This run uses the IHP SG13G2 PDK with a modified .lib file. The gates' delay, capacitance and power values were changed, so the results differ from those of the original IHP SG13G2. The other PDK files (.lef, .gds, wire RC) are unchanged.

## config.mk

```make
export PLATFORM = ihp-sg13g2
export DESIGN_NAME = cpu_sequencer
export DESIGN_NICKNAME = d
export VERILOG_FILES = /design/src/rtl/cpu_sequencer.sv
export SDC_FILE = /design/constraint.sdc
export NUM_CORES = 1
export LEC_CHECK = 0
export ABC_AREA = 1
export BUFFER_PORTS_ARGS = -buffer_cell sg13g2_buf_2
export CAP_MARGIN = 20
export CORE_AREA = 18 18 81 84
export CTS_BUF_LIST = sg13g2_buf_4
export DETAILED_ROUTE_END_ITERATION = 10
export DIE_AREA = 0 0 99 102
export GPL_ROUTABILITY_DRIVEN = 0
export LIB_FILES = /design/modified/sg13g2_stdcell_typ_1p20V_25C.lib
export SYNTH_ARGS = -nofsm -noshare
export SYNTH_HDL_FRONTEND = slang
export SYNTH_SLANG_ARGS = --single-unit
```

## constraint.sdc

```tcl
create_clock -name clk -period 1.8 [get_ports clk]
set_input_delay 0.36 -clock clk [delete_from_list [all_inputs] [get_ports clk]]
set_output_delay 0.36 -clock clk [all_outputs]
set_load 0.02 [all_outputs]
```

## src/rtl/cpu_sequencer.sv

```systemverilog
// Multi-cycle control FSM for the CPU32 datapath, arbitrating the single RAM port.
// Optional performance counters are enabled with `define SEQ_PERF_CNT_EN.
module cpu_sequencer #(
  parameter int MEM_TIMEOUT = 16,
  parameter int TO_W        = 5
) (
  input  logic        clk,
  input  logic        rst,
  input  logic        run,
  input  logic        excp,
  input  logic        reg_wr,
  input  logic        reg_src_ram,
  input  logic        is_store,
  input  logic        is_branch,
  input  logic        is_jump,
  input  logic        br_taken,
  input  logic        mem_ack,
  output logic        mem_req,
  output logic        mem_sel,
  output logic        mem_we,
  output logic        ir_we,
  output logic        pc_we,
  output logic [1:0]  pc_sel,
  output logic        alu_we,
  output logic        reg_we,
  output logic        retire,
  output logic [1:0]  fault,
  output logic [2:0]  state
`ifdef SEQ_PERF_CNT_EN
  ,
  output logic [31:0] cyc_cnt,
  output logic [31:0] inst_cnt
`endif
);

  typedef enum logic [2:0] {
    IDLE   = 3'd0,
    FETCH  = 3'd1,
    DECODE = 3'd2,
    EXEC   = 3'd3,
    MEM    = 3'd4,
    WB     = 3'd5,
    FAULT  = 3'd6
  } state_t;

  localparam bit             TO_EN   = (MEM_TIMEOUT > 0);
  localparam logic [TO_W-1:0] TO_LAST = TO_W'(MEM_TIMEOUT > 0 ? MEM_TIMEOUT - 1 : 0);

  state_t          cur;
  state_t          nxt;
  logic [TO_W-1:0] to_cnt;
  logic            pending;
  logic            timed_out;
  logic            entering;
  logic [1:0]      fault_nxt;

  assign state     = cur;
  assign timed_out = TO_EN && (to_cnt == TO_LAST) && !mem_ack;
  assign entering  = (nxt != cur) && ((nxt == FETCH) || (nxt == MEM));

  // pending marks a fetch request already on the bus, which run=0 must not abandon
  always_ff @(posedge clk or posedge rst) begin
    if (rst) begin
      cur     <= IDLE;
      fault   <= 2'd0;
      to_cnt  <= '0;
      pending <= 1'b0;
    end else begin
      cur     <= nxt;
      fault   <= fault_nxt;
      pending <= (cur == FETCH) && (nxt == FETCH);
      if (entering || (mem_req && mem_ack))
        to_cnt <= '0;
      else if (mem_req)
        to_cnt <= to_cnt + 1'b1;
    end
  end

  always_comb begin
    nxt       = cur;
    fault_nxt = fault;
    mem_req   = 1'b0;
    mem_sel   = 1'b0;
    mem_we    = 1'b0;
    ir_we     = 1'b0;
    pc_we     = 1'b0;
    pc_sel    = 2'd0;
    alu_we    = 1'b0;
    reg_we    = 1'b0;
    retire    = 1'b0;
    case (cur)
      IDLE: begin
        if (run) nxt = FETCH;
      end
      FETCH: begin
        if (!pending && !run) begin
          nxt = IDLE;
        end else begin
          mem_req = 1'b1;
          if (mem_ack) begin
            ir_we = 1'b1;
            pc_we = 1'b1;
            nxt   = DECODE;
          end else if (timed_out) begin
            fault_nxt = 2'd2;
            nxt       = FAULT;
          end
        end
      end
      DECODE: begin
        if (excp) begin
          fault_nxt = 2'd1;
          nxt       = FAULT;
        end else begin
          nxt = EXEC;
        end
      end
      EXEC: begin
        alu_we = 1'b1;
        if (is_jump) begin
          pc_we  = 1'b1;
          pc_sel = 2'd2;
          retire = 1'b1;
          nxt    = FETCH;
        end else if (is_branch) begin
          retire = 1'b1;
          nxt    = FETCH;
          if (br_taken) begin
            pc_we  = 1'b1;
            pc_sel = 2'd1;
          end
        end else if (is_store || reg_src_ram) begin
          nxt = MEM;
        end else if (reg_wr) begin
          nxt = WB;
        end else begin
          retire = 1'b1;
          nxt    = FETCH;
        end
      end
      MEM: begin
        mem_req = 1'b1;
        mem_sel = 1'b1;
        mem_we  = is_store;
        if (mem_ack) begin
          if (is_store) begin
            retire = 1'b1;
            nxt    = FETCH;
          end else begin
            nxt = WB;
          end
        end else if (timed_out) begin
          fault_nxt = 2'd2;
          nxt       = FAULT;
        end
      end
      WB: begin
        reg_we = 1'b1;
        retire = 1'b1;
        nxt    = FETCH;
      end
      FAULT: begin
        nxt = FAULT;
      end
      default: begin
        nxt = IDLE;
      end
    endcase
  end

`ifdef SEQ_PERF_CNT_EN
  // Both counters wrap naturally at 2^32
  always_ff @(posedge clk or posedge rst) begin
    if (rst) begin
      cyc_cnt  <= 32'd0;
      inst_cnt <= 32'd0;
    end else begin
      if ((cur != IDLE) && (cur != FAULT))
        cyc_cnt <= cyc_cnt + 32'd1;
      if (retire)
        inst_cnt <= inst_cnt + 32'd1;
    end
  end
`endif

endmodule

```

## ihp-sg13g2_excerpts/config.mk

```make
# From ihp-sg13g2/config.mk (excerpt)
# The design's config.mk overrides what is set with ?=.
export DONT_USE_CELLS += \
sg13g2_lgcp_1 \
sg13g2_sighold \
sg13g2_slgcp_1 \
sg13g2_dfrbp_2
export IO_PLACER_V ?= Metal2
export IO_PLACER_H ?= Metal3
export MIN_ROUTING_LAYER    ?= Metal2
export MAX_ROUTING_LAYER    ?= Metal5
```

## ihp-sg13g2_excerpts/tech.lef

```lef
# From ihp-sg13g2/lef/sg13g2_tech.lef (excerpt)
LAYER Metal1
  TYPE ROUTING ;
  DIRECTION HORIZONTAL ;
  PITCH 0.42 ;
  WIDTH 0.16 ;
END Metal1
LAYER Metal2
  TYPE ROUTING ;
  DIRECTION VERTICAL ;
  PITCH 0.48 ;
  WIDTH 0.20 ;
END Metal2
LAYER Metal3
  TYPE ROUTING ;
  DIRECTION HORIZONTAL ;
  PITCH 0.42 ;
  WIDTH 0.20 ;
END Metal3
LAYER Metal4
  TYPE ROUTING ;
  DIRECTION VERTICAL ;
  PITCH 0.48 ;
  WIDTH 0.20 ;
END Metal4
LAYER Metal5
  TYPE ROUTING ;
  DIRECTION HORIZONTAL ;
  PITCH 0.42 ;
  WIDTH 0.20 ;
END Metal5
# From ihp-sg13g2/lef/sg13g2_stdcell.lef (excerpt)
SITE CoreSite
  CLASS CORE ;
  SIZE 0.48 BY 3.78 ;
END CoreSite
```

## ihp-sg13g2_excerpts/setRC.tcl

```tcl
# From ihp-sg13g2/setRC.tcl (excerpt)
# kohm/um and pF/um, for estimates until the routed wires are extracted.
set_layer_rc -layer Metal2 -resistance 2.53519E-03 -capacitance 1.69121E-04
set_layer_rc -layer Metal3 -resistance 1.54329E-03 -capacitance 1.82832E-04
set_layer_rc -layer Metal4 -resistance 6.31424E-04 -capacitance 1.66454E-04
set_layer_rc -layer Metal5 -resistance 6.84051E-04 -capacitance 8.57431E-05
set_wire_rc -signal -resistance 2.07259E-03 -capacitance 1.73072E-04
set_wire_rc -clock -resistance 2.48603E-03 -capacitance 1.44812E-04
```

## ihp-sg13g2_excerpts/modified/cells.lib

```liberty
/* modified .lib (not the original values) */
/* Excerpt of the modified library that the flow read. It holds, for a selection of cell families,
   the type with the most instances after synthesis (run 1). It also covers part of the worst setup
   path after synthesis (run 1). Delay tables are given for some arcs of that path, cut to the rows
   and columns near its slews and loads. Of an arc's conditions, only those that set its delay on
   the path are kept. Further tables are examples, with their first few index points only. Other
   cells, attributes and tables are omitted. */
/* /design/modified/sg13g2_stdcell_typ_1p20V_25C.lib (modified) */
library (sg13g2_stdcell_typ_1p20V_25C) {
  delay_model : table_lookup;
  capacitive_load_unit (1,pf);
  leakage_power_unit : "1pW";
  time_unit : "1ns";
  voltage_unit : "1V";
  nom_voltage : 1.2;
  power_lut_template (POWER_7x7ds1) {
    variable_1 : input_transition_time;
    variable_2 : total_output_net_capacitance;
  }
  lu_table_template (TIMING_DELAY_7x7ds1) {
    variable_1 : input_net_transition;
    variable_2 : total_output_net_capacitance;
  }
  power_lut_template (passive_POWER_7x1ds1) {
    variable_1 : input_transition_time;
  }
  cell (sg13g2_a21oi_1) {
    area : 9.072;
    cell_leakage_power : 191.177;
    pin (Y) {
      direction : "output";
      function : "!((A1*A2)+B1)";
      timing () {
        related_pin : "A1";
        timing_sense : negative_unate;
        timing_type : combinational;
        cell_rise (TIMING_DELAY_7x7ds1) {
          index_1 ("0.0186, 0.0966, 0.174");
          index_2 ("0.001, 0.0234, 0.039");
          values ( \
            "0.0759945, 0.289499, 0.435352", \
            "0.117689, 0.342082, 0.488623", \
            "0.140513, 0.386292, 0.534697" \
          );
        }
      }
    }
    pin (A1) {
      direction : "input";
      capacitance : 0.00232072;
    }
    pin (A2) {
      direction : "input";
      capacitance : 0.00234811;
    }
    pin (B1) {
      direction : "input";
      capacitance : 0.00221628;
    }
  }
  cell (sg13g2_and3_1) {
    area : 12.7008;
    cell_leakage_power : 196.527;
    pin (X) {
      direction : "output";
      function : "(A*B*C)";
      timing () {
        related_pin : "A";
        timing_sense : positive_unate;
        timing_type : combinational;
        cell_rise (TIMING_DELAY_7x7ds1) {
          index_1 ("0.0186, 0.0966, 0.174");
          index_2 ("0.001, 0.0234");
          values ( \
            "0.154629, 0.284674", \
            "0.209324, 0.340247", \
            "0.24914, 0.382703" \
          );
        }
      }
    }
    pin (A) {
      direction : "input";
      capacitance : 0.0019525;
    }
    pin (B) {
      direction : "input";
      capacitance : 0.0019361;
    }
    pin (C) {
      direction : "input";
      capacitance : 0.00194231;
    }
  }
  cell (sg13g2_buf_16) {
    area : 45.36;
    cell_leakage_power : 1468.51;
    pin (X) {
      direction : "output";
      function : "A";
      timing () {
        related_pin : "A";
        timing_sense : positive_unate;
        timing_type : combinational;
        cell_rise (TIMING_DELAY_7x7ds1) {
          index_1 ("0.0186, 0.0966");
          index_2 ("0.001, 0.3744, 0.624");
          values ( \
            "0.0587681, 0.136439, 0.182703", \
            "0.0982905, 0.177215, 0.223381" \
          );
        }
      }
    }
    pin (A) {
      direction : "input";
      capacitance : 0.0112529;
    }
  }
  cell (sg13g2_dfrbpq_1) {
    area : 48.9888;
    cell_leakage_power : 536.042;
    pin (Q) {
      direction : "output";
      function : "IQ";
      timing () {
        related_pin : "CLK";
        timing_sense : non_unate;
        timing_type : rising_edge;
        cell_rise (TIMING_DELAY_7x7ds1) {
          index_1 ("0.0186, 0.0966");
          index_2 ("0.0234, 0.039, 0.0648");
          values ( \
            "0.378861, 0.452931, 0.575829", \
            "0.44409, 0.518359, 0.640645" \
          );
        }
      }
    }
    pin (CLK) {
      direction : "input";
      capacitance : 0.00229883;
      internal_power () {
        rise_power (passive_POWER_7x1ds1) {
          index_1 ("0.0186, 0.0966");
          values ( \
            "0.00905838, 0.00874161" \
          );
        }
      }
    }
    pin (D) {
      direction : "input";
      capacitance : 0.00117828;
    }
    pin (RESET_B) {
      direction : "input";
      capacitance : 0.00422193;
    }
    ff (IQ,IQN) {
      clear : "RESET_B'";
      clocked_on : "CLK";
      next_state : "D";
    }
  }
  cell (sg13g2_inv_1) {
    area : 5.4432;
    cell_leakage_power : 121.596;
    pin (Y) {
      direction : "output";
      function : "!(A)";
      timing () {
        related_pin : "A";
        timing_sense : negative_unate;
        timing_type : combinational;
        cell_rise (TIMING_DELAY_7x7ds1) {
          index_1 ("0.0186, 0.0966");
          index_2 ("0.001, 0.0234");
          values ( \
            "0.0333148, 0.137533", \
            "0.0645301, 0.206354" \
          );
        }
      }
    }
    pin (A) {
      direction : "input";
      capacitance : 0.00186384;
    }
  }
  cell (sg13g2_nand2_1) {
    area : 7.2576;
    cell_leakage_power : 99.1196;
    pin (Y) {
      direction : "output";
      function : "!(A*B)";
      timing () {
        related_pin : "A";
        timing_sense : negative_unate;
        timing_type : combinational;
        cell_fall (TIMING_DELAY_7x7ds1) {
          index_1 ("0.0186, 0.0966");
          index_2 ("0.001, 0.0234, 0.039");
          values ( \
            "0.0343702, 0.141522, 0.214187", \
            "0.0603416, 0.188783, 0.262402" \
          );
        }
      }
    }
    pin (A) {
      direction : "input";
      capacitance : 0.00219331;
    }
    pin (B) {
      direction : "input";
      capacitance : 0.00226337;
    }
  }
  cell (sg13g2_nor2_1) {
    area : 7.2576;
    cell_leakage_power : 163.359;
    pin (Y) {
      direction : "output";
      function : "!(A+B)";
      internal_power () {
        related_pin : "B";
        rise_power (POWER_7x7ds1) {
          index_1 ("0.0186, 0.0966");
          index_2 ("0.001, 0.0234");
          values ( \
            "0.00107351, 0.00127431", \
            "0.00103342, 0.00115258" \
          );
        }
      }
    }
    pin (A) {
      direction : "input";
      capacitance : 0.00264539;
    }
    pin (B) {
      direction : "input";
      capacitance : 0.00253958;
    }
  }
  cell (sg13g2_nor2_2) {
    area : 10.8864;
    pin (Y) {
      direction : "output";
      function : "!(A+B)";
      timing () {
        related_pin : "B";
        timing_sense : negative_unate;
        timing_type : combinational;
        cell_rise (TIMING_DELAY_7x7ds1) {
          index_1 ("0.0186, 0.0966");
          index_2 ("0.001, 0.0234");
          values ( \
            "0.0279548, 0.0893855", \
            "0.0464264, 0.119918" \
          );
        }
      }
    }
    pin (A) {
      direction : "input";
      capacitance : 0.00504889;
    }
    pin (B) {
      direction : "input";
      capacitance : 0.00487576;
    }
  }
  cell (sg13g2_o21ai_1) {
    area : 9.072;
    cell_leakage_power : 265.944;
    pin (Y) {
      direction : "output";
      function : "!((A1+A2)*B1)";
      timing () {
        related_pin : "B1";
        timing_sense : negative_unate;
        timing_type : combinational;
        when : "(!A1 * A2)";
        cell_rise (TIMING_DELAY_7x7ds1) {
          index_1 ("0.0186, 0.0966");
          index_2 ("0.001, 0.0234");
          values ( \
            "0.0290945, 0.115288", \
            "0.0554911, 0.163454" \
          );
        }
      }
      internal_power () {
        related_pin : "B1";
        rise_power (POWER_7x7ds1) {
          index_1 ("0.0186, 0.0966, 0.174");
          index_2 ("0.001, 0.0234, 0.039");
          values ( \
            "0.00124282, 0.0016197, 0.00161411", \
            "0.00113027, 0.00144649, 0.00147509", \
            "0.00123908, 0.00134034, 0.0014404" \
          );
        }
      }
    }
    pin (A1) {
      direction : "input";
      capacitance : 0.00286582;
    }
    pin (A2) {
      direction : "input";
      capacitance : 0.00283951;
    }
    pin (B1) {
      direction : "input";
      capacitance : 0.00272819;
    }
  }
  cell (sg13g2_xnor2_1) {
    area : 14.5152;
    cell_leakage_power : 410.958;
    pin (Y) {
      direction : "output";
      function : "!(A^B)";
      timing () {
        related_pin : "A";
        timing_sense : non_unate;
        timing_type : combinational;
        cell_rise (TIMING_DELAY_7x7ds1) {
          index_1 ("0.0186, 0.0966, 0.174");
          index_2 ("0.001, 0.0234");
          values ( \
            "0.0609236, 0.208785", \
            "0.0917703, 0.244813", \
            "0.110933, 0.275931" \
          );
        }
      }
    }
    pin (A) {
      direction : "input";
      capacitance : 0.00528448;
    }
    pin (B) {
      direction : "input";
      capacitance : 0.00478301;
    }
  }
}
```

Results with the modified .lib:
### After elaboration in Yosys (flattened, before gate mapping)

Cells that the tools add are included.

* output and inout port bits: 15
* register bits after elaboration: 11
* logic and storage cells: 75
* bits of input ports: 11

* add/subtract/negate cells: 1
* muxes and demuxes: 43
* equality and inequality tests: 12
* reductions and logical operators: 15

Operators by type and width (count)
* $mux 3: 11
* $pmux 3 s7: 1
* $mux 1: 19
* $eq 3x3->1 const B: 4
* $mux 2: 6
* $mux 5: 2
* $eq 3x1->1 const B: 2
* $eq 3x2->1 const B: 2
* $pmux 2 s3: 1
* $add 5x1->5 const B: 1
* $eq 5x4->1 const B: 1
* $logic_and 1x1->1: 5
* $ne 2x2->1 const B: 2
* $pmux 1 s2: 2
* $logic_not 1->1: 3
* $logic_not 3->1: 1
* $logic_or 1x1->1: 3
* $ne 3x3->1: 1
* $pmux 1 s3: 1
* $reduce_and 3->1: 1
* $reduce_bool 3->1: 1
* $reduce_bool 2->1: 1

### Longest topological paths before layout

Gate-level depths: netlist (run 1).

* depth after elaboration: 11
* depth in mapped cells: 16

### Least setup slack after synthesis (run 1)

Ideal clock, no wire load.

* path kind: reg2reg
* start: register cur[2], in the netlist state[2]
* end: register to_cnt[1]
* arrival: 1.313 ns
* cell stages (with the launch flop): 13
* data required time: 1.580 ns
* setup slack: 0.267 ns
* setup time: 0.220 ns
* path buffers: 0
* clock period less this slack: 1.533 ns
* cell sequence: dfrbpq_1 inv_8 nor2_2 nand2_2 inv_1 nand3_1 nand3_1 nor3_1 nor2_1 nor2b_2 nor2b_2 nand2_1 o21ai_1

* longest elaborated chain between the ends: 9
* elaborated cells between the ends (all ways): 23
* those cells by class: eq/ne: 9; mux: 8; reduce/logical: 6

Ends and longest elaborated chain
* start: declaration: line 49 `state_t cur;`
* start signal: assignment: line 69 `cur <= nxt;`
* $mux 3: line 104, 152
* $mux 3: line 100 `if (mem_ack) begin`
* $mux 3: line 96 `if (!pending && !run) begin`
* $pmux 3 s7 *: line 91 `case (cur)`
* named net nxt[2]: line 50 `state_t nxt;`
* $eq 3x1->1 / $eq 3x3->1 (equally long branches): line 59 `assign entering = (nxt != cur) && ((nxt == FETCH) || (nxt == MEM));`
* $logic_or 1x1->1: line 59
* $logic_and 1x1->1 *: line 59
* $logic_or 1x1->1 *: line 72 `if (entering || (mem_req && mem_ack))`
* $mux 5 / $reduce_bool 2->1 (equally long branches)
* end signal: assignment: line 75 `to_cnt <= to_cnt + 1'b1;`
* end: declaration: line 51 `logic [TO_W-1:0] to_cnt;`

Mark *: on every way through the listed nets, which the timed path passes. The rest lies on a longest branch.
A chain may end at the register's enable or synchronous reset.

### Worst setup path in the final report (run 1)

* start: register cur[0], in the netlist state[0]
* end: output port retire

* longest elaborated chain between the ends: 2
* elaborated cells between the ends (all ways): 4
* those cells by class: eq/ne: 3; mux: 1

Ends and longest elaborated chain
* $eq 3x3->1 / $eq 3x2->1 (equally long branches): line 91
* $pmux 1 s3 *: line 91
* end: declaration: line 26 `output logic retire,`

Mark *: on every way between the ends. The rest lies on a longest branch, timed or not.

### Use of the excerpt's cells after synthesis (run 1)

Cells by type
* nor2_1: count 20, area 145.2 um^2
* inv_1: count 14, area 76.2 um^2
* dfrbpq_1: count 11, area 538.9 um^2
* nand2_1: count 11, area 79.8 um^2
* o21ai_1: count 9, area 81.6 um^2
* nor2_2: count 4, area 43.5 um^2
* a21oi_1: count 3, area 27.2 um^2
* xnor2_1: count 2, area 29.0 um^2
* buf_16: count 1, area 45.4 um^2
* and3_1: count 1, area 12.7 um^2
* types not in the excerpt (15): count 42, area 488.0 um^2
* all cells: count 118, area 1567.6 um^2

### Worst setup path after synthesis (run 1), arc by arc

Ideal clock, no wire load.

* path kind: reg2reg
* launch clock arrival: 0.0000 ns

Arcs
* dfrbpq_1: timing arc CLK to Q, edges rise to rise, input transition 0.0000 ns, load 0.0427 pF, cell delay 0.4551 ns, output arrival 0.4551 ns
* inv_8: timing arc A to Y, edges rise to fall, input transition 0.3087 ns, load 0.0202 pF, cell delay 0.1010 ns, output arrival 0.5561 ns
* nor2_2: timing arc B to Y, edges fall to rise, input transition 0.0825 ns, load 0.0086 pF, cell delay 0.0673 ns, output arrival 0.6234 ns
* nand2_2: timing arc A to Y, edges rise to fall, input transition 0.0575 ns, load 0.0092 pF, cell delay 0.0663 ns, output arrival 0.6897 ns
* inv_1: timing arc A to Y, edges fall to rise, input transition 0.0528 ns, load 0.0222 pF, cell delay 0.1614 ns, output arrival 0.8511 ns
* nand3_1: timing arc A to Y, edges rise to fall, input transition 0.1627 ns, load 0.0022 pF, cell delay 0.1047 ns, output arrival 0.9558 ns
* nand3_1: timing arc C to Y, edges fall to rise, input transition 0.0778 ns, load 0.0038 pF, cell delay 0.0725 ns, output arrival 1.0283 ns
* nor3_1: timing arc C to Y, edges rise to fall, input transition 0.0530 ns, load 0.0025 pF, cell delay 0.0344 ns, output arrival 1.0627 ns
* nor2_1: timing arc B to Y, edges fall to rise, input transition 0.0312 ns, load 0.0051 pF, cell delay 0.0572 ns, output arrival 1.1199 ns
* nor2b_2: timing arc A to Y, edges rise to fall, input transition 0.0561 ns, load 0.0097 pF, cell delay 0.0382 ns, output arrival 1.1581 ns
* nor2b_2: timing arc A to Y, edges fall to rise, input transition 0.0298 ns, load 0.0119 pF, cell delay 0.0599 ns, output arrival 1.2180 ns
* nand2_1: timing arc A to Y, edges rise to fall, input transition 0.0613 ns, load 0.0026 pF, cell delay 0.0574 ns, output arrival 1.2754 ns
* o21ai_1: timing arc B1 to Y, edges fall to rise, input transition 0.0421 ns, load 0.0012 pF, cell delay 0.0378 ns, output arrival 1.3131 ns

* arrival: 1.3131 ns
* data required time: 1.5800 ns
* setup slack: 0.2669 ns

Results with the modified .lib:
==> impl_metrics.yaml, run 1 <==
timing:
  relSlewSlack: 0.912
  fmax_mhz: 622
  setup_viol: 0
  drv_fanout: 0
  fin_crit_sh: 0.893
  worst_pin_slew_ns: 0.221
  finalCriticalPeriod_ns: 1.61
  finalClockSkew_ns: 0.00147
  hold_violations: 0
  rsz0062_at_grt: "false"
  slew_violations: 0
  fin_tns_setup_ns: 0
placed_design:
  hpwlAfterDp_um: 2610
  placed_cell_area_um2: 1750
  dp.cells: 144
  port_buffers: 25
grt:
  grt_max_degree: 9
  antenna_found_initial: 0
  grt_overflow: 0
  grt_usage: 0.0455
  grt_pass1_vias: 847
  grt_pass1_wl_um: 5070
synthesis:
  synth_area_per_cell_um2: 13.3
  ys_seq_area_frac: 0.344
  synth_cells: 118
  syn_nets: 129
  synthFlopType: "dfrbpq_1"
  synth_comb_area_leader: "simple AND/OR/NAND/NOR gates"
  yosysWarnings: 1
  synth_compound_area_frac: 0.0856
  yosysUniqueCellTypes: 25
  synth-seq-cells: 11
  synth_xor_area_frac: 0.0185
  syn_area_um2: 1570
  synth-simple-area-share: 0.418
  synth_mux_area_frac: 0
clock_network:
  cts_hold_buf: 0
  cts-htree-levels: 1
  cts_sinks: 11
  cts_tree: "done"
  cts_buffers: 3
  clock_path_buffers: 2
  clk_pin_slew_ns: 0.04
  cts_root_buffer: "buf_4"
  post-cts-setup-buffers: 0
  postCtsResizedCells: 0
  clock_latency_ns: 0.17
critical_path:
  cp-start-kind: "flip-flop"
  crit_type: "flip-flop to output port"
  cp_data_arrival_time_ns: 1.25
  endpoint_kind: "output port"
  path_max_fanout: 6
  critical_path_required_ns: 1.44
pwr:
  leakage_nw: 175
  p_per_area_nw_per_um2: 513
  ir_worst_vdd_mv: 5.23
detailed_routing:
  detail-route-antenna-nets: 0
  wl_per_cell_um: 20.3
  vias_per_cell: 5.60
  drtIter0Drc: 65
  wl_metal4_um: 85
  firstDrtPassIters: 4
  routed-wl-metal3_um: 1400
  vias: 829
  wl_metal2_um: 1510
  routed_wl_um: 3000
  drc: 0
final_layout:
  final_common_cell: "buf_2"
  drive_above_1_share: 0.358
  areaGrowthSynthToFinish_pct: 15.2
  final_cell_mix: "25 x buf_2, 20 x nor2_1, 14 x inv_1, 11 x nand2_1, 11 x dfrbpq_1"
  stdcell_area_um2: 1810
  antenna_cells: 0
  fin_util: 0.450
  stdcell_count: 148
  num-nets-final: 160
die:
  rows: 17
  pin_count: 26
  nWellTaps: 0
  core-area_um2: 4010
  initial_utilization: 0.391
  die_x_um: 99
  fp.dieArea_um2: 10100
  die_h_um: 102
run_status:
  status: "complete, no violations"
min_path:
  hp-class: "input pin to flip-flop"
flow_run:
  maxCapViolations: 0
-- metal layers --
metal | track usage | part of all wire
Metal2 | 0.109 | 0.50
Metal3 | 0.0762 | 0.47
Metal4 | 0 | 0.028
Metal5 | 0 | 0
-- final cells by class --
class                   count  area (um^2)
fillers                   265         2200
multi-input cells          86          818
flip-flops and latches     11          539
repair buffers             28          249
inverters                  19          142
clock buffers               4         58.1
-- stage by stage --
stage               hold WS, ns  worst slack (ns)  total power, mW
finish                    0.436             0.193            0.927
global route              0.451           0.00559             1.01
CTS                       0.433             0.168            0.940
detailed placement        0.482             0.232            0.848
global placement          0.472             0.234            0.846
floorplan                 0.422             0.267            0.743
-- logic make-up (layout without fill, tap and decap cells) --
group | count (synthesis) | count (layout)
AOI/OAI and AO/OA | 14 | 14
xor gates and xnor gates | 2 | 2
buffers and inverters | 21 | 51
DFF | 11 | 11
and+or+nand+nor | 70 | 70
-- state kept, by name, indices dropped and copies added, names as in the netlist --
name,cells
fault,2
to_cnt,5
pending,1
state,3
-- worst paths after layout --
check / from / to / slack [ns] / cells past startpoint
min in group asynchronous: rst / pending / 0.61 / 2
hold / removal: excp / fault[0] / 0.44 / 3
setup / recovery: state[0] / retire / 0.19 / 5
hold reg to reg: fault[0] / fault[0] / 0.49 / 2
setup reg to reg: state[0] / to_cnt[1] / 0.21 / 13
max in group asynchronous: rst / fault[1] / 0.88 / 3
-- cells in the mapped netlist, types with 3 or more instances --
| library cell | n | area (um^2) |
|---|---|---|
| a21oi_1 | 3 | 27.2 |
| dfrbpq_1 | 11 | 539 |
| inv_1 | 14 | 76.2 |
| nand2_1 | 11 | 79.8 |
| nand2_2 | 5 | 54.4 |
| nand3_1 | 5 | 45.4 |
| nor2_1 | 20 | 145 |
| nor2_2 | 4 | 43.5 |
| nor2b_1 | 8 | 72.6 |
| nor2b_2 | 4 | 50.8 |
| nor3_1 | 5 | 45.4 |
| o21ai_1 | 9 | 81.6 |
-- critical path, stage by stage, from the launching register on --
cell      delay (ns)
dfrbpq_1        0.42
buf_1           0.16
and3_1          0.26
a21oi_1         0.08
nand2_1         0.05
buf_2           0.11
-- where the power goes --
part	total [mW]	internal, mW	switching [mW]
Combinational	0.447	0.133	0.314
Clock	0.0875	0.0413	0.0461
Sequential	0.392	0.350	0.0416
Power figures use the tool's default switching activity.
==> run 2, diff against run 1 <==
==> constraint.sdc (replaced) <==
create_clock -name clk -period 1.8 [get_ports clk]
set_input_delay 0 -clock clk [delete_from_list [all_inputs] [get_ports clk]]
set_output_delay 0 -clock clk [all_outputs]
set_load 0.1 [all_outputs]
Results with the modified .lib:
==> impl_metrics.yaml, run 2 (same netlist as run 1, synthesis figures left out) <==
run_status:
  status: "complete, no violations"
detailed_routing:
  wl_per_cell_um: 20.1
  highest_layer: "Metal4"
  detail-route-antenna-nets: 0
  firstDrtPassIters: 3
  vias: 792
  drc: 0
  wl_metal2_um: 1610
  drtIter0Drc: 72
  wl_metal4_um: 30
  routed_wl_um: 3000
  vias_per_cell: 5.32
  routed-wl-metal3_um: 1360
pwr:
  finalPower_mw: 1.26
  ir_worst_vdd_mv: 4.89
  leakage_nw: 176
  p_per_area_nw_per_um2: 679
timing:
  hold_violations: 0
  fmax_mhz: 631
  setup_viol: 0
  fin_crit_sh: 0.881
  relSlewSlack: 0.908
  fin_tns_setup_ns: 0
  finalClockSkew_ns: 0.00137
  drv_fanout: 0
  slew_violations: 0
  finalCriticalPeriod_ns: 1.58
  worst_pin_slew_ns: 0.231
  rsz0062_at_grt: "false"
clock_network:
  cts_hold_buf: 0
  cts_buffers: 3
  post-cts-setup-buffers: 0
  cts-htree-levels: 1
  clock_path_buffers: 2
  cts_root_buffer: "buf_4"
  postCtsResizedCells: 0
  cts_tree: "done"
  cts_sinks: 11
  clk_pin_slew_ns: 0.04
  clock_latency_ns: 0.17
die:
  nWellTaps: 0
  initial_utilization: 0.391
  die_h_um: 102
  rows: 17
  pin_count: 26
  fp.dieArea_um2: 10100
  core-area_um2: 4010
  die_x_um: 99
grt:
  grt_pass1_vias: 840
  antenna_found_initial: 0
  grt_usage: 0.0443
  grt_pass1_wl_um: 4890
  grt_overflow: 0
  grt_max_degree: 9
critical_path:
  path_max_fanout: 7
  crit_end: "to_cnt[4]"
  crit_slowest_cell: "dfrbpq_2"
  cp_top_family: "simple AND/OR/NAND/NOR gates"
  cp_common_cell: "nor2b_2"
  cp-start-kind: "flip-flop"
  cp_data_arrival_time_ns: 1.53
  crit_type: "flip-flop to flip-flop"
  critical_path_required_ns: 1.74
  r2r-start: "state[2]"
  worst-r2r-cell-count: 12
  crit_chain: "inv_8 > nor2_2 > nand2_2 > nor2b_2 > nor2b_2 > inv_4 > a21oi_2 > nor2_1 > nor2b_2 > nor2b_2 > nand2_1 > o21ai_1"
  path_buf_inv: 2
  crit_start: "state[2]"
  critPathMaxStageDelay_ns: 0.39
  r2r-end: "to_cnt[4]"
  endpoint_kind: "flip-flop"
  cp.depth: 12
  rrSetupSlack_ns: 0.22
flow_run:
  maxCapViolations: 0
final_layout:
  num-nets-final: 161
  areaGrowthSynthToFinish_pct: 17.9
  stdcell_area_um2: 1850
  final_common_cell: "buf_2"
  drive_above_1_share: 0.423
  final_cell_mix: "25 x buf_2, 19 x nor2_1, 11 x inv_1, 10 x nand2_1, 9 x o21ai_1"
  top_register: "to_cnt"
  largest_register_ffs: 5
  antenna_cells: 0
placed_design:
  placed_cell_area_um2: 1790
  hpwlAfterDp_um: 2530
  port_buffers: 25
min_path:
  hp-class: "input pin to flip-flop"
## run 2: cell count changes in the layout (fill, tap and decap cells not counted), sizes merged
cell  previous run  this run
buf             32        33
## run 2: final cells by class
type,instances,area [um^2]
Multi-Input combinational cell,86,836
Inverter,19,154
Fill cell,258,2160
Clock buffer,4,58.1
Sequential cell,11,544
Timing Repair Buffer,29,256
## run 2: worst min path at each step
stage                     startpoint         to  depth (start not counted)
final                           excp   fault[0]                          3
after floorplan              is_jump  pc_sel[0]                          1
after global routing            excp   fault[0]                          3
after detailed placement        excp   fault[0]                          3
after CTS                       excp   fault[0]                          3
after global placement          excp   fault[0]                          3
## run 2: through the flow
step | utilization | hold slack (ns) | setup WS [ns] | std cells
after floorplan | - | 0.120 | 0.00874 | 118
after detailed placement | 0.447 | 0.256 | 0.249 | 145
after global routing | 0.461 | 0.0830 | 0.0303 | 149
final | 0.461 | 0.0710 | 0.215 | 149
after global placement | 0.447 | 0.253 | 0.247 | 145
after CTS | 0.461 | 0.0644 | 0.206 | 149
## run 2: tightest hold or removal path, delay by kind of cell
kind	cells	cell delay (ns)
AO/OA/AOI/OAI	1	0.05
AND/OR/NAND/NOR	1	0.06
buffers and inverters	1	0.07
## run 2: routing by layer
layer,vias to the layer above,GRT usage
Metal5,-,0
Metal3,4,0.0713
Metal4,0,0
Metal2,342,0.110
Metal1,446,-
## run 2: power breakdown
| part | switching, mW | internal (mW) |
|---|---|---|
| sequential | 0.0516 | 0.356 |
| combinational | 0.626 | 0.139 |
| clock | 0.0429 | 0.0412 |
==> run 3, diff against run 2 <==
- BUFFER_PORTS_ARGS: -buffer_cell sg13g2_buf_2 -> -buffer_cell sg13g2_buf_1
- RECOVER_POWER: not set -> 25
Results with the modified .lib:
==> impl_metrics.yaml, run 3 (same netlist as run 1, synthesis figures left out) <==
pwr:
  leakage_nw: 175
  p_per_area_nw_per_um2: 691
  ir_worst_vdd_mv: 2.66
detailed_routing:
  wl_per_cell_um: 20.6
  firstDrtPassIters: 4
  detail-route-antenna-nets: 0
  routed-wl-metal3_um: 1390
  wl_metal2_um: 1590
  drc: 0
  vias_per_cell: 5.35
  wl_metal4_um: 89
  drtIter0Drc: 85
  routed_wl_um: 3070
  vias: 797
critical_path:
  r2r-end: "to_cnt[2]"
  cp_data_arrival_time_ns: 1.56
  endpoint_kind: "flip-flop"
  worst-r2r-cell-count: 12
  crit_start: "state[2]"
  rrSetupSlack_ns: 0.18
  path_max_fanout: 7
  crit_end: "to_cnt[2]"
  r2r-start: "state[2]"
  critical_path_required_ns: 1.74
  cp-start-kind: "flip-flop"
  crit_type: "flip-flop to flip-flop"
final_layout:
  final_cell_mix: "29 x buf_1, 19 x nor2_1, 11 x inv_1, 10 x nand2_1, 9 x o21ai_1"
  nFillCells: 266
  num-nets-final: 161
  largest_register_ffs: 5
  final_common_cell: "buf_1"
  antenna_cells: 0
  drive_above_1_share: 0.255
  top_register: "to_cnt"
  areaGrowthSynthToFinish_pct: 15.0
  stdcell_count: 149
clock_network:
  post-cts-setup-buffers: 0
  cts_root_buffer: "buf_4"
  clk_pin_slew_ns: 0.04
  cts_hold_buf: 0
  clock_latency_ns: 0.17
  cts_tree: "done"
  cts-htree-levels: 1
  cts_buffers: 3
  postCtsResizedCells: 0
  clock_path_buffers: 2
  cts_sinks: 11
placed_design:
  dp.cells: 145
  pre_cts_ws_ns: 0.238
  port_buffers: 25
  hpwlAfterDp_um: 2620
die:
  rows: 17
  die_x_um: 99
  nWellTaps: 0
  die_h_um: 102
  fp.dieArea_um2: 10100
  pin_count: 26
  initial_utilization: 0.391
  core-area_um2: 4010
timing:
  rsz0062_at_grt: "false"
  drv_fanout: 0
  fin_crit_sh: 0.901
  fmax_mhz: 616
  relSlewSlack: 0.820
  finalClockSkew_ns: 0.000251
  worst_pin_slew_ns: 0.451
  setup_slack_ns: 0.177
  setup_viol: 0
  finalCriticalPeriod_ns: 1.62
  hold_violations: 0
  fin_tns_setup_ns: 0
  slew_violations: 0
grt:
  grt_pass1_wl_um: 5060
  grt_pass1_vias: 849
  grt_overflow: 0
  grt_max_degree: 9
  antenna_found_initial: 0
  grt_usage: 0.0456
min_path:
  hp-class: "input pin to flip-flop"
run_status:
  status: "complete, no violations"
flow_run:
  maxCapViolations: 0
## run 3: cell count changes in the layout (fill, tap and decap cells not counted)
cell   delta
buf_1    +25
buf_2    -25
## run 3: layer usage
metal | vias up | part of all wire | GRT usage
Metal1 | 444 | - | -
Metal2 | 335 | 0.52 | 0.111
Metal3 | 18 | 0.45 | 0.0732
Metal4 | 0 | 0.029 | 0.00141
Metal5 | - | 0 | 0
## run 3: cell type report
| cell class | instances | area, um^2 | area share |
|---|---|---|---|
| timing repair buffer | 29 | 210 | 0.117 |
| inverter | 19 | 154 | 0.0855 |
| multi-input combinational | 86 | 836 | 0.464 |
| sequential | 11 | 544 | 0.302 |
| clock buffer | 4 | 58.1 | 0.0322 |
## run 3: worst max-delay path, stage by stage, from the launching register on
cell and delay (ns):
dfrbpq_2 0.40, inv_8 0.08, nor2_2 0.07, nand2_2 0.11
nor2b_2 0.11, nor2b_2 0.08, inv_4 0.08, a21oi_2 0.10
nor2_1 0.05, nor2b_2 0.08, nor2b_2 0.07, nand2_1 0.07
o21ai_1 0.06
## run 3: power by group
| part | internal, mW | switching, mW |
|---|---|---|
| logic | 0.125 | 0.624 |
| registers | 0.356 | 0.0549 |
| clock network | 0.0413 | 0.0458 |
| total | 0.522 | 0.725 |
## run 3: worst min-delay path by stage
stage | from | end | slack (ns) | cells after the start
6_report | excp | fault[0] | 0.07 | 3
2_1_floorplan | is_jump | pc_sel[0] | 0.12 | 1
3_3_place_gp | excp | fault[0] | 0.26 | 3
3_5_place_dp | excp | fault[0] | 0.26 | 3
5_1_grt | excp | fault[0] | 0.08 | 3
4_1_cts | excp | fault[0] | 0.06 | 3
## run 3: stage by stage
| step | area, um^2 | utilization | hold WS, ns | power (mW) |
|---|---|---|---|---|
| after floorplan | 1600 | - | 0.120 | 1.08 |
| after global placement | 1750 | 0.435 | 0.262 | 1.16 |
| after detailed placement | 1750 | 0.435 | 0.259 | 1.17 |
| after CTS | 1800 | 0.450 | 0.0647 | 1.26 |
| after global routing | 1800 | 0.450 | 0.0794 | 1.34 |
| final | 1800 | 0.450 | 0.0733 | 1.25 |
